<file path="config.mk">
export PLATFORM = ihp-sg13g2
export DESIGN_NAME = seg_scan_ctrl
export DESIGN_NICKNAME = d
export VERILOG_FILES = /design/src/rtl/seg_scan_ctrl.sv
export SDC_FILE = /design/constraint.sdc
export NUM_CORES = 1
export LEC_CHECK = 0
export BUFFER_PORTS_ARGS = -buffer_cell sg13g2_buf_4
export CORE_UTILIZATION = 50
export CTS_CLUSTER_SIZE = 5
export DETAILED_ROUTE_END_ITERATION = 8
export PLACE_DENSITY = 0.71
export SLEW_MARGIN = 20
export SYNTH_ARGS = -nofsm -noshare
export SYNTH_HDL_FRONTEND = slang
export SYNTH_SLANG_ARGS = --single-unit
</file>
<file path="constraint.sdc">
create_clock -name clk -period 2.7 [get_ports clk]
set_clock_uncertainty 0.2 [all_clocks]
set_input_delay 0.405 -clock clk [delete_from_list [all_inputs] [get_ports clk]]
set_output_delay 0.405 -clock clk [all_outputs]
set_load 0.01 [all_outputs]
</file>
<file path="src/rtl/seg_scan_ctrl.sv">
`default_nettype none
// ============================================================================
// Module      : seg_scan_ctrl
// Description : Time-multiplexed scan controller for a 4-digit common-anode
//               7-segment display. Each digit slot is BLANK_CYC dark cycles
//               followed by SHOW_CYC lit cycles, in digit order 0,1,2,3.
//               A new 4-digit BCD value is captured into a shadow register
//               through a ready/load handshake and transferred to the active
//               (displayed) register only at a frame boundary, so a frame
//               never mixes old and new digits.
//
// Ports       : clk          - clock, all state updates on rising edge
//               rst          - synchronous active-high reset
//               load         - capture digits_in (honoured only when ready)
//               digits_in    - BCD value, [15:12] digit 3 .. [3:0] digit 0
//               lzb          - leading-zero blanking enable
//               ready        - high when a load will be accepted
//               x3..x0       - BCD code to the shared decoder (x3 = MSB)
//               an           - active-low digit enables, an[k] = digit k
//               frame_tick   - one-cycle pulse in the last cycle of a frame
//
// Revision    : 1.0 - initial release
// ============================================================================
module seg_scan_ctrl #(
    parameter int BLANK_CYC = 2,
    parameter int SHOW_CYC  = 1000
) (
    input  logic        clk,
    input  logic        rst,
    input  logic        load,
    input  logic [15:0] digits_in,
    input  logic        lzb,
    output logic        ready,
    output logic        x3,
    output logic        x2,
    output logic        x1,
    output logic        x0,
    output logic [3:0]  an,
    output logic        frame_tick
);

    // Terminal counts of the slot counter in each state.
    localparam logic [15:0] c_blank_last = 16'(BLANK_CYC - 1);
    localparam logic [15:0] c_show_last  = 16'(SHOW_CYC - 1);

    // Scan state encoding.
    localparam logic [0:0] c_st_blank = 1'b0;
    localparam logic [0:0] c_st_show  = 1'b1;

    // ------------------------------------------------------------------------
    // Registers
    // ------------------------------------------------------------------------
    logic [0:0]  r_state;
    logic [1:0]  r_idx;
    logic [15:0] r_cnt;
    logic [15:0] r_active;
    logic [15:0] r_shadow;
    logic        r_pending;
    logic [3:0]  r_x;
    logic [3:0]  r_an;
    logic        r_frame_tick;

    // ------------------------------------------------------------------------
    // Next-state values
    // ------------------------------------------------------------------------
    logic [0:0]  w_state_n;
    logic [1:0]  w_idx_n;
    logic [15:0] w_cnt_n;
    logic        w_boundary;
    logic        w_accept;
    logic [15:0] w_active_n;
    logic [15:0] w_shadow_n;
    logic        w_pending_n;
    logic [3:0]  w_digit_n;
    logic        w_lead_zero;
    logic        w_blank_digit;
    logic [3:0]  w_an_n;
    logic        w_frame_tick_n;

    // Scan sequencing: counter runs within a state and clears on every
    // state change; the digit index advances when a SHOW slot ends.
    always_comb begin
        w_state_n  = r_state;
        w_idx_n    = r_idx;
        w_cnt_n    = r_cnt + 16'd1;
        w_boundary = 1'b0;
        case (r_state)
            c_st_blank: begin
                if (r_cnt == c_blank_last) begin
                    w_state_n = c_st_show;
                    w_cnt_n   = '0;
                end
            end
            default: begin
                if (r_cnt == c_show_last) begin
                    w_state_n  = c_st_blank;
                    w_cnt_n    = '0;
                    w_idx_n    = r_idx + 2'd1;
                    w_boundary = (r_idx == 2'd3);
                end
            end
        endcase
    end

    // Handshake and double buffering. The transfer uses the pending flag as
    // it stands before this edge, so a load accepted in the boundary cycle
    // waits for the next boundary.
    always_comb begin
        w_accept    = load & ~r_pending;
        w_active_n  = (w_boundary & r_pending) ? r_shadow : r_active;
        w_shadow_n  = w_accept ? digits_in : r_shadow;
        w_pending_n = w_accept | (r_pending & ~w_boundary);
    end

    // Output decode is computed from the next-state values and registered,
    // so the outputs line up with the state they describe and never glitch.
    always_comb begin
        case (w_idx_n)
            2'd0:    w_digit_n = w_active_n[3:0];
            2'd1:    w_digit_n = w_active_n[7:4];
            2'd2:    w_digit_n = w_active_n[11:8];
            default: w_digit_n = w_active_n[15:12];
        endcase

        // A digit is a leading zero when it and every digit to its left are
        // zero; the rightmost digit is always shown.
        case (w_idx_n)
            2'd0:    w_lead_zero = 1'b0;
            2'd1:    w_lead_zero = (w_active_n[15:4] == 12'd0);
            2'd2:    w_lead_zero = (w_active_n[15:8] == 8'd0);
            default: w_lead_zero = (w_active_n[15:12] == 4'd0);
        endcase

        w_blank_digit = (w_digit_n > 4'd9) | (lzb & w_lead_zero);

        if ((w_state_n == c_st_show) && !w_blank_digit) begin
            w_an_n = ~(4'b0001 << w_idx_n);
        end else begin
            w_an_n = 4'b1111;
        end

        w_frame_tick_n = (w_state_n == c_st_show) && (w_idx_n == 2'd3) &&
                         (w_cnt_n == c_show_last);
    end

    // ------------------------------------------------------------------------
    // State update
    // ------------------------------------------------------------------------
    always_ff @(posedge clk) begin
        if (rst) begin
            r_state      <= c_st_blank;
            r_idx        <= 2'd0;
            r_cnt        <= 16'd0;
            r_active     <= 16'd0;
            r_shadow     <= 16'd0;
            r_pending    <= 1'b0;
            r_x          <= 4'd0;
            r_an         <= 4'b1111;
            r_frame_tick <= 1'b0;
        end else begin
            r_state      <= w_state_n;
            r_idx        <= w_idx_n;
            r_cnt        <= w_cnt_n;
            r_active     <= w_active_n;
            r_shadow     <= w_shadow_n;
            r_pending    <= w_pending_n;
            r_x          <= w_digit_n;
            r_an         <= w_an_n;
            r_frame_tick <= w_frame_tick_n;
        end
    end

    // ------------------------------------------------------------------------
    // Outputs
    // ------------------------------------------------------------------------
    assign ready      = ~r_pending;
    assign x3         = r_x[3];
    assign x2         = r_x[2];
    assign x1         = r_x[1];
    assign x0         = r_x[0];
    assign an         = r_an;
    assign frame_tick = r_frame_tick;

endmodule
`default_nettype wire

</file>
==> results of run 1 <==
==> final timing paths <==
path                startpoint     endpoint
setup / recovery      r_cnt[1]  r_active[7]
hold / removal    digits_in[0]  r_shadow[0]
setup reg to reg      r_cnt[1]  r_active[7]
hold reg to reg    r_shadow[4]  r_active[4]
==> through the flow <==
stage	area [µm²]	worst slack [ps]	utilization	hold slack [ps]	instances
2_1_floorplan	6130	1160	-	73.3	383
4_1_cts	6900	898	0.638	17.4	434
3_3_place_gp	6490	961	0.600	86.2	414
3_5_place_dp	6490	910	0.600	87.7	414
5_1_grt	6920	768	0.639	9.98	435
6_report	6920	894	0.639	39.8	435
==> cell usage after synthesis, types with 2 or more instances <==
cell	number
dfrbpq_1	61
buf_8	3
inv_1	6
and4_1	4
nand4_1	7
buf_4	3
nor4_2	3
nand3_1	7
nor4_1	8
nand2_1	83
nor2_1	17
buf_1	13
buf_2	3
xor2_1	9
nand2b_1	2
a221oi_1	4
nor2b_1	5
and3_1	2
o21ai_1	4
a21oi_1	38
nand3b_1	3
nor3_1	10
mux4_1	7
xnor2_1	7
mux2_1	9
==> registers in the layout (all words and copies together), names as in the netlist <==
register and flops:
r_cnt 16, frame_tick 1, r_active 16, an 4
r_shadow 16, r_x 4, r_pending 1, r_state 1
r_idx 2
==> timing repair <==
item | in CTS | in global routing
endpoints found under the setup margin | 0 | 0
hold endpoints to repair | 0 | 1
hold buffers | 0 | 1
==> power by group <==
group           total, W  internal, W  switching [W]
clock           0.000698     0.000449       0.000249
sequential       0.00125      0.00124     0.00000962
combinational  0.0000762    0.0000332      0.0000429
==> per-layer routing <==
| layer | share of wire | GRT usage | routed length [µm] |
|---|---|---|---|
| Metal2 | 0.55 | 0.178 | 4790 |
| Metal3 | 0.42 | 0.0969 | 3710 |
| Metal4 | 0.027 | 0 | 236 |
| Metal5 | 0 | 0 | 0 |
==> cell type report <==
type,count,share of cell area
flip-flops and latches,61,0.432
multi-input cells,233,0.352
repair buffers,54,0.0884
tie cells,61,0.0640
clock buffers,17,0.0566
inverters,6,0.00472
clock inverters,3,0.00236
==> tightest hold or removal path: cells and delay by family <==
family / cells / cell delay, ps
simple gates: 1 / 30
buf+inv: 1 / 60
compound gates: 1 / 40
==> kinds of logic after synthesis <==
kind of cell / after synthesis / synth area share
buf+inv: 28 / 0.0471
flops: 61 / 0.524
other cells: 1 / 0.00127
xor+xnor: 16 / 0.0408
compound gates: 46 / 0.0770
mux: 16 / 0.0755
simple gates: 155 / 0.234
==> reports/summary.txt, run 1 <==
critical path capture point type -> register
final worst path period share -> 0.669
RSZ-0062 raised after global routing -> false
worst hold-check path type -> input port to register
GP Congestion -> 0.480
Worst-Margin Slew -> 361 ps
overall power -> 0.00202 W
Core Area -> 0.0108 mm²
largest stage delay on the critical path -> 280 ps
Die W -> 142 µm
CTS clock-pin slew for the worst setup and hold paths -> 30 ps
PwrDens -> 292 mW/mm²
CP delay by family, top -> simple AND/OR/NAND/NOR gates
Worst R2R Path Depth -> 7
clk sink count -> 61
drt first pass iters -> 4
dpl hpwl -> 6.75 mm
register area share after synthesis -> 0.524
f_max -> 554 MHz
ranking of synthesized cells by area -> dfrbpq_1 52%, nand2_1 11%, a21oi_1 6.0%, mux4_1 4.7%, mux2_1 2.9%
PortBufs -> 29
MaxCap Viol Count -> 0
Root Driver -> buf_4
most used cell, CP -> and4_1
area share of the largest cell type after synthesis -> 0.524
post_cts resized -> 0
clock tree from TritonCTS -> done
initial antenna violation count -> 0
final hold vios -> 0
Reg area -> 0.00299 mm²
Setup crit start kind -> register
top_reg_cell synth -> dfrbpq_1
max-slew violations -> 0
final setup TNS -> 0 ps
Hold Path Cell Cnt -> 3
Netlist cell types -> 30
TritonCTS Buffers -> 17
Reg2Reg Setup Slack -> 890 ps
fill cell count -> 556
Critical Path AT -> 1810 ps
max-fanout violation count -> 1
drt initial violations -> 133
share of layout cells above drive strength 1 -> 0.117
failing checks -> max-fanout violations
first-pass GRT wire length -> 14.9 mm
Post-DRT Antenna Nets -> 0
yosys warns -> 1
H-tree depth -> 4
via density per instance -> 5.56
cell count along the critical path -> 7
NumNets Final -> 454
multi-input logic area -> 0.00243 mm²
crit-path cells -> and4_1 -> and4_1 -> and4_1 -> buf_1 -> buf_1 -> nand2_1 -> a21oi_1
die height -> 142 µm
Slowest cell on crit path -> and4_1
P&R area growth vs syn -> 21.4%
commonest non-fill, non-tap cells in the layout -> 83 x nand2_1, 61 x dfrbpq_1, 61 x tiehi
Post-Synthesis Cells -> 323
commonest non-fill, non-tap cell in the layout -> nand2_1
clk buf depth -> 2
starting density of the core -> 0.526
I/O pins -> 30
Post-Synthesis Cell Area -> 0.00570 mm²
DR DRC count -> 0
Max VDD drop -> 4220 µV
Static Leak -> 278 nW
FP Rows -> 27
Worst Path Required -> 2700 ps
Tmin final -> 1810 ps
pin count of the biggest net entering global routing -> 17
remaining global-route overflow -> 0
Antenna diodes -> 0
Crit Path Class -> register to register
DR WL/cell -> 20.1 µm
Total GRT Usage -> 0.0663
Synth Area per Inst -> 17.6 µm²
routed vias -> 2418
Synth Register Bits -> 61
vias in the first global route -> 2596
status -> complete, but fails checks
leading area contributor after synthesis -> dfrbpq_1
# Taps -> 0
Final setup violation count -> 0
post-CTS setup buffers -> 0
max_slew headroom -> 0.856
worst-path fanout max -> 8
Crit path buffers/inverters -> 2
die area -> 0.0201 mm²
worst skew pair latency -> 330 ps
WL final -> 8.74 mm
No activity file was read; power rests on OpenSTA's default activity.
==> inputs of run 2 (changes only) <==
--- a/config.mk
+++ b/config.mk
@@ -5,11 +5,12 @@
 export SDC_FILE = /design/constraint.sdc
 export NUM_CORES = 1
 export LEC_CHECK = 0
+export ABC_AREA = 1
 export BUFFER_PORTS_ARGS = -buffer_cell sg13g2_buf_4
 export CORE_UTILIZATION = 50
 export CTS_CLUSTER_SIZE = 5
 export DETAILED_ROUTE_END_ITERATION = 8
-export PLACE_DENSITY = 0.71
+export PLACE_DENSITY = 0.74
 export SLEW_MARGIN = 20
 export SYNTH_ARGS = -nofsm -noshare
 export SYNTH_HDL_FRONTEND = slang
==> constraint.sdc (replaced) <==
create_clock -name clk -period 1.6 [get_ports clk]
set_clock_uncertainty 0.2 [all_clocks]
set_input_delay 0.24 -clock clk [delete_from_list [all_inputs] [get_ports clk]]
set_output_delay 0.24 -clock clk [all_outputs]
set_load 0.01 [all_outputs]
==> reports/summary.txt, run 2 <==
critical path capture point type -> register
Netlist cell types -> 28 (-6.7%)
failing checks -> max-fanout violations, negative setup slack
drt initial violations -> 257 (+93%)
register area share after synthesis -> 0.561 (+0.0364)
final worst path period share -> 1.36 (+0.696)
P_sw -> 0.000610 W (+100%)
Crit Path Class -> register to register
worst skew pair latency -> 340 ps (about the same)
via density per instance -> 5.36 (-3.6%)
Seq pwr share -> 0.583 (-0.034)
PwrDens -> 430 mW/mm² (+47%)
pin count of the biggest net entering global routing -> 17 (unchanged)
initial antenna violation count -> 0 (unchanged)
share of layout cells above drive strength 1 -> 0.252 (+0.134)
H-tree depth -> 4 (unchanged)
GP Congestion -> 0.484 (+1.0%)
yosys warns -> 1 (unchanged)
max_slew headroom -> 0.901 (+0.0446)
Root Driver -> buf_4
Final Cell Area -> 0.00847 mm² (+22%)
worst-path fanout max -> 6 (-2)
Critical Path AT -> 2190 ps (+380 ps)
first-pass GRT wire length -> 20.6 mm (+38%)
most frequent cell after synthesis -> dfrbpq_1
PortBufs -> 29 (unchanged)
worst hold-check path type -> input port to register
fin cells -> 608 (+40%)
Worst-Margin Slew -> 249 ps (-112 ps)
f_max -> 458 MHz (-17%)
clock tree from TritonCTS -> done
area share of the largest cell type after synthesis -> 0.561 (+0.0364)
Die W -> 138 µm (-2.5%)
die height -> 138 µm (-2.5%)
Antenna diodes -> 0 (unchanged)
starting density of the core -> 0.528 (+0.00146)
DR WL/cell -> 23.4 µm (+17%)
post-route setup slack -> -583 ps (-1480 ps)
die area -> 0.0191 mm² (-4.9%)
Max VDD drop -> 6600 µV (+56%)
clk buf depth -> 2 (unchanged)
Synth Register Bits -> 61 (unchanged)
Int Power -> 0.00303 W (+76%)
ranking of synthesized cells by area -> dfrbpq_1 56%, a21oi_1 5.3%, nand2_1 5.2%, o21ai_1 4.6%, nor2_1 4.2%
max-fanout violation count -> 1 (unchanged)
CTS clock-pin slew for the worst setup and hold paths -> 40 ps (about the same)
vias in the first global route -> 3260 (+26%)
routed vias -> 3257 (+35%)
Post-Synthesis Cells -> 334 (+3.4%)
FP Rows -> 26 (-3.7%)
Total GRT Usage -> 0.0972 (+0.0309)
clock share of power -> 0.367 (+0.022)
Top Registers -> r_active x16, r_cnt x16, r_shadow x16
Comb power frac -> 0.050 (+0.012)
# Taps -> 0 (unchanged)
clk sink count -> 61 (unchanged)
dpl hpwl -> 7.46 mm (+10%)
top_reg_cell synth -> dfrbpq_1
max-slew violations -> 0 (unchanged)
dpl cell area -> 0.00685 mm² (+5.4%)
MaxCap Viol Count -> 0 (unchanged)
RSZ-0062 raised after global routing -> true
Tmin final -> 2180 ps (+377 ps)
Static Leak -> 186 nW (-33%)
Post-DRT Antenna Nets -> 0 (unchanged)
I/O pins -> 30 (unchanged)
switching share of power -> 0.168 (+0.0188)
DR DRC count -> 0 (unchanged)
synth cell count leaders -> 61 x dfrbpq_1, 41 x inv_1, 38 x nand2_1
fill cell count -> 313 (-44%)
Placed Cells -> 507 (+22%)
NumNets Final -> 615 (+35%)
final hold vios -> 0 (unchanged)
TritonCTS Buffers -> 17 (unchanged)
WL final -> 14.2 mm (+63%)
Setup crit start kind -> register
Post-Synthesis Cell Area -> 0.00533 mm² (-6.5%)
P&R area growth vs syn -> 58.9%
commonest non-fill, non-tap cell in the layout -> buf_1
Final setup violation count -> 34 (+34)
Synth Area per Inst -> 16.0 µm² (-9.6%)
commonest non-fill, non-tap cells in the layout -> 123 x buf_1, 61 x tiehi, 57 x dfrbpq_1
Core Area -> 0.0101 mm² (-6.8%)
leading area contributor after synthesis -> dfrbpq_1
Worst Path Required -> 1610 ps (-1090 ps)
drt first pass iters -> 4 (unchanged)
status -> complete, but fails checks
remaining global-route overflow -> 0 (unchanged)
## run 2: cell count changes in the layout (fill, tap and decap cells not counted), sizes merged, moves of 9 or more
cell,delta
buf,+134
nand2,-41
inv,+35
o21ai,+23
nor2,+22
dlygate4sd3,+17
nand2b,+11
and2,+9
nand3,+9
## run 2: per-stage QoR
stage                     hold slack (ps)  setup WS, ps  power [W]   util  setup TNS [ps]
final                                31.3          -583    0.00364  0.839           -9530
after global routing                 19.4          -699    0.00374  0.839          -13870
after CTS                            10.7          -260    0.00361  0.806           -3180
after detailed placement              127          -326    0.00227  0.678           -2710
after global placement                123          -192    0.00227  0.678           -1720
after floorplan                      76.8         -99.0    0.00221      -            -441
## run 2: final cells by class
| type | instances | area (µm²) | area share |
|---|---|---|---|
| sequential | 61 | 3000 | 0.354 |
| clock buffer | 29 | 479 | 0.0566 |
| timing repair buffer | 193 | 2100 | 0.248 |
| multi-input combinational | 220 | 2200 | 0.260 |
| tie | 61 | 443 | 0.0523 |
| clock inverter | 3 | 16.3 | 0.00193 |
| inverter | 41 | 236 | 0.0279 |
## run 2: worst paths after layout
kind                    start          end  slack, ps  depth (start not counted)
setup / recovery     r_cnt[5]        an[1]       -580                         15
setup reg to reg     r_cnt[5]        an[1]       -580                         15
hold / removal            lzb        an[0]         30                          5
hold reg to reg   r_shadow[2]  r_shadow[2]        140                          2
## run 2: power by group through the flow
stage	clock, W	sequential, W	combinational, W
global route	0.00142	0.00212	0.000199
finish	0.00134	0.00212	0.000182
floorplan	0	0.00213	0.0000730
detailed placement	0	0.00214	0.000133
CTS	0.00132	0.00212	0.000165
global placement	0	0.00214	0.000131
## run 2: what timing repair did
action | CTS | global route
pin swaps | 28 | 27
setup buffers | 60 | 24
hold buffers | 18 | 0
gates resized for setup | 27 | 58
endpoints found under the setup margin | 23 | 39
hold endpoints to repair | 21 | 0
## run 2: metal layers
metal,vias up,routed length [µm],track usage
Metal5,-,47,0
Metal1,1599,-,-
Metal4,7,1480,0.00828
Metal2,1441,7360,0.264
Metal3,210,5340,0.134
## run 2: cell families (layout without fill, tap and decap cells)
logic type      after synthesis  in the layout  share of synthesized area
mux                           2              2                    0.00681
simple gates                149            149                      0.245
flops                        61             61                      0.561
buf+inv                      52            266                     0.0586
xor+xnor                      8              8                     0.0218
other cells                   1             61                    0.00136
compound gates               61             61                      0.106
## run 2: worst max-delay path, cell delays in order (launching register included)
cell and delay (ps):
dfrbpq_1 210, nand2_1 100, nor2_1 100, nand3_1 150, nor3_2 170, nand4_1 170
buf_4 140, buf_16 90, buf_2 70, o21ai_1 180, nand3_1 120, nand2_1 60
nand2_1 60, nand2_1 50, nand2_2 90, nand3_1 80
==> inputs of run 3 (changes only) <==
--- a/config.mk
+++ b/config.mk
@@ -6,11 +6,11 @@
 export NUM_CORES = 1
 export LEC_CHECK = 0
 export ABC_AREA = 1
-export BUFFER_PORTS_ARGS = -buffer_cell sg13g2_buf_4
 export CORE_UTILIZATION = 50
 export CTS_CLUSTER_SIZE = 5
 export DETAILED_ROUTE_END_ITERATION = 8
-export PLACE_DENSITY = 0.74
+export DONT_BUFFER_PORTS = 1
+export PLACE_DENSITY = 0.71
 export SLEW_MARGIN = 20
 export SYNTH_ARGS = -nofsm -noshare
 export SYNTH_HDL_FRONTEND = slang
==> reports/summary.txt, run 3 (synthesis gave the netlist of run 2 again) <==
Worst Path Required -> 1610 ps (about the same)
NumNets Final -> 562 (-8.6%)
worst skew pair latency -> 330 ps (about the same)
Metal3 wire len -> 3.85 mm (-28%)
f_max -> 543 MHz (+19%)
Core Area -> 0.0101 mm² (unchanged)
max-slew violations -> 0 (unchanged)
Post-DRT Antenna Nets -> 0 (unchanged)
Root Driver -> buf_4
Worst R2R Path Depth -> 13 (-2)
failing checks -> max-fanout violations, negative setup slack
DR DRC count -> 0 (unchanged)
Worst-Margin Slew -> 245 ps (-4.22 ps)
worst hold-check path type -> input port to register
MaxCap Viol Count -> 0 (unchanged)
PortBufs -> 0 (-100%)
# Taps -> 0 (unchanged)
Reg area -> 0.00300 mm² (+0.18%)
post-route setup slack -> -240 ps (+343 ps)
fill cell count -> 425 (+36%)
Tmin final -> 1840 ps (-343 ps)
Metal2 Wirelength -> 6.03 mm (-18%)
vias in the first global route -> 2740 (-16%)
critical path capture point type -> register
Antenna diodes -> 0 (unchanged)
drt first pass iters -> 4 (unchanged)
I/O pins -> 30 (unchanged)
Crit Path Class -> register to register
RSZ-0062 raised after global routing -> true
die height -> 138 µm (unchanged)
starting density of the core -> 0.528 (unchanged)
Final setup violation count -> 21 (-38%)
H-tree depth -> 4 (unchanged)
Setup crit start kind -> register
PwrDens -> 458 mW/mm² (+6.6%)
TritonCTS Buffers -> 17 (unchanged)
routed vias -> 2798 (-14%)
multi-input logic area -> 0.00222 mm² (+0.99%)
Reg-to-Reg Start -> r_cnt[0]
initial antenna violation count -> 0 (unchanged)
final hold vios -> 0 (unchanged)
GP Congestion -> 0.473 (-2.4%)
CTS clock-pin slew for the worst setup and hold paths -> 30 ps (about the same)
worst-path fanout max -> 7 (+1)
share of layout cells above drive strength 1 -> 0.225 (-0.0264)
final setup TNS -> -2470 ps (+7060 ps)
commonest non-fill, non-tap cell in the layout -> buf_1
Metal4 wire length -> 714 µm (-52%)
clk buf depth -> 2 (unchanged)
WL final -> 10.6 mm (-25%)
DP Worst Slack -> -235 ps (+91.8 ps)
dpl hpwl -> 7.23 mm (-3.0%)
FP Rows -> 26 (unchanged)
clock tree from TritonCTS -> done
Critical Path Source -> r_cnt[0]
commonest non-fill, non-tap cells in the layout -> 104 x buf_1, 61 x tiehi, 54 x dfrbpq_1
pin count of the biggest net entering global routing -> 24 (+7)
DR WL/cell -> 19.1 µm (-18%)
via density per instance -> 5.04 (-5.9%)
dpl cell area -> 0.00644 mm² (-6.0%)
Total GRT Usage -> 0.0759 (-0.0213)
first-pass GRT wire length -> 16.3 mm (-21%)
Hold Slack -> 74.6 ps (+43.2 ps)
hold path start -> load
remaining global-route overflow -> 0 (unchanged)
P&R area growth vs syn -> 46.1%
Hold Path Cell Cnt -> 3 (-2)
drt initial violations -> 251 (-2.3%)
max-fanout violation count -> 1 (unchanged)
Top Registers -> r_active x16, r_cnt x16, r_shadow x16
die area -> 0.0191 mm² (unchanged)
max_slew headroom -> 0.902 (+0.00168)
overall power -> 0.00357 W (-1.9%)
status -> complete, but fails checks
clk sink count -> 61 (unchanged)
final worst path period share -> 1.15 (-0.214)
Static Leak -> 202 nW (+8.5%)
Max VDD drop -> 4350 µV (-34%)
Final Cell Area -> 0.00778 mm² (-8.1%)
Critical Path AT -> 1850 ps (-340 ps)
Die W -> 138 µm (unchanged)
==> run 3: cell types whose count changed in the layout (fill, tap and decap cells not counted), moves of 3 or more <==
| cell | change |
|---|---|
| buf_1 | -19 |
| buf_4 | -28 |
| buf_8 | -6 |
| dfrbpq_1 | -3 |
| dfrbpq_2 | +3 |
| nor2_1 | -4 |
| nor2_2 | +4 |
==> run 3: final timing paths <==
check,end,slack (ps)
worst max-delay path,an[3],-240
worst min-delay path,r_shadow[12],70
worst max register to register,an[3],-240
worst min register to register,r_shadow[1],130
==> run 3: per-layer routing <==
metal	global-route usage	part of all wire	vias up
Metal1	-	-	1503
Metal4	0.00706	0.067	3
Metal2	0.210	0.57	1172
Metal3	0.101	0.36	120
Metal5	0	0.0016	-
==> run 3: final cells by class <==
| type | instances | area share |
|---|---|---|
| multi-input combinational | 220 | 0.286 |
| clock inverter | 3 | 0.00210 |
| tie | 61 | 0.0569 |
| clock buffer | 29 | 0.0615 |
| timing repair buffer | 140 | 0.178 |
| inverter | 41 | 0.0301 |
| sequential | 61 | 0.386 |
==> run 3: stage by stage <==
step                      utilization  instances
after CTS                       0.738        546
after floorplan                     -        394
after global routing            0.771        555
after global placement          0.638        477
after detailed placement        0.638        477
final                           0.771        555
==> run 3: timing repair <==
item                                    4_1_cts  5_1_grt
gates resized for setup                      22       53
hold buffers                                 20        0
setup buffers                                22       14
endpoints found under the setup margin       22       46
pin swaps                                    28       27
gates cloned                                  0        0
endpoints found under the hold margin        46        0
==> run 3: power breakdown <==
part	switching [W]	internal, W
registers	0.0000174	0.00210
clock network	0.000467	0.000841
logic	0.0000783	0.0000624
total	0.000562	0.00300
==> run 3: critical path, cell delays in order (launching register included) <==
cell	delay, ps
dfrbpq_2	190
nand2_2	50
nor2b_2	60
nand3_1	130
nor3_2	170
nand4_1	120
buf_4	130
o21ai_1	200
nand2_1	130
nor3_2	120
nand2_2	70
nand2_2	30
nand2_2	70
nand3_1	60
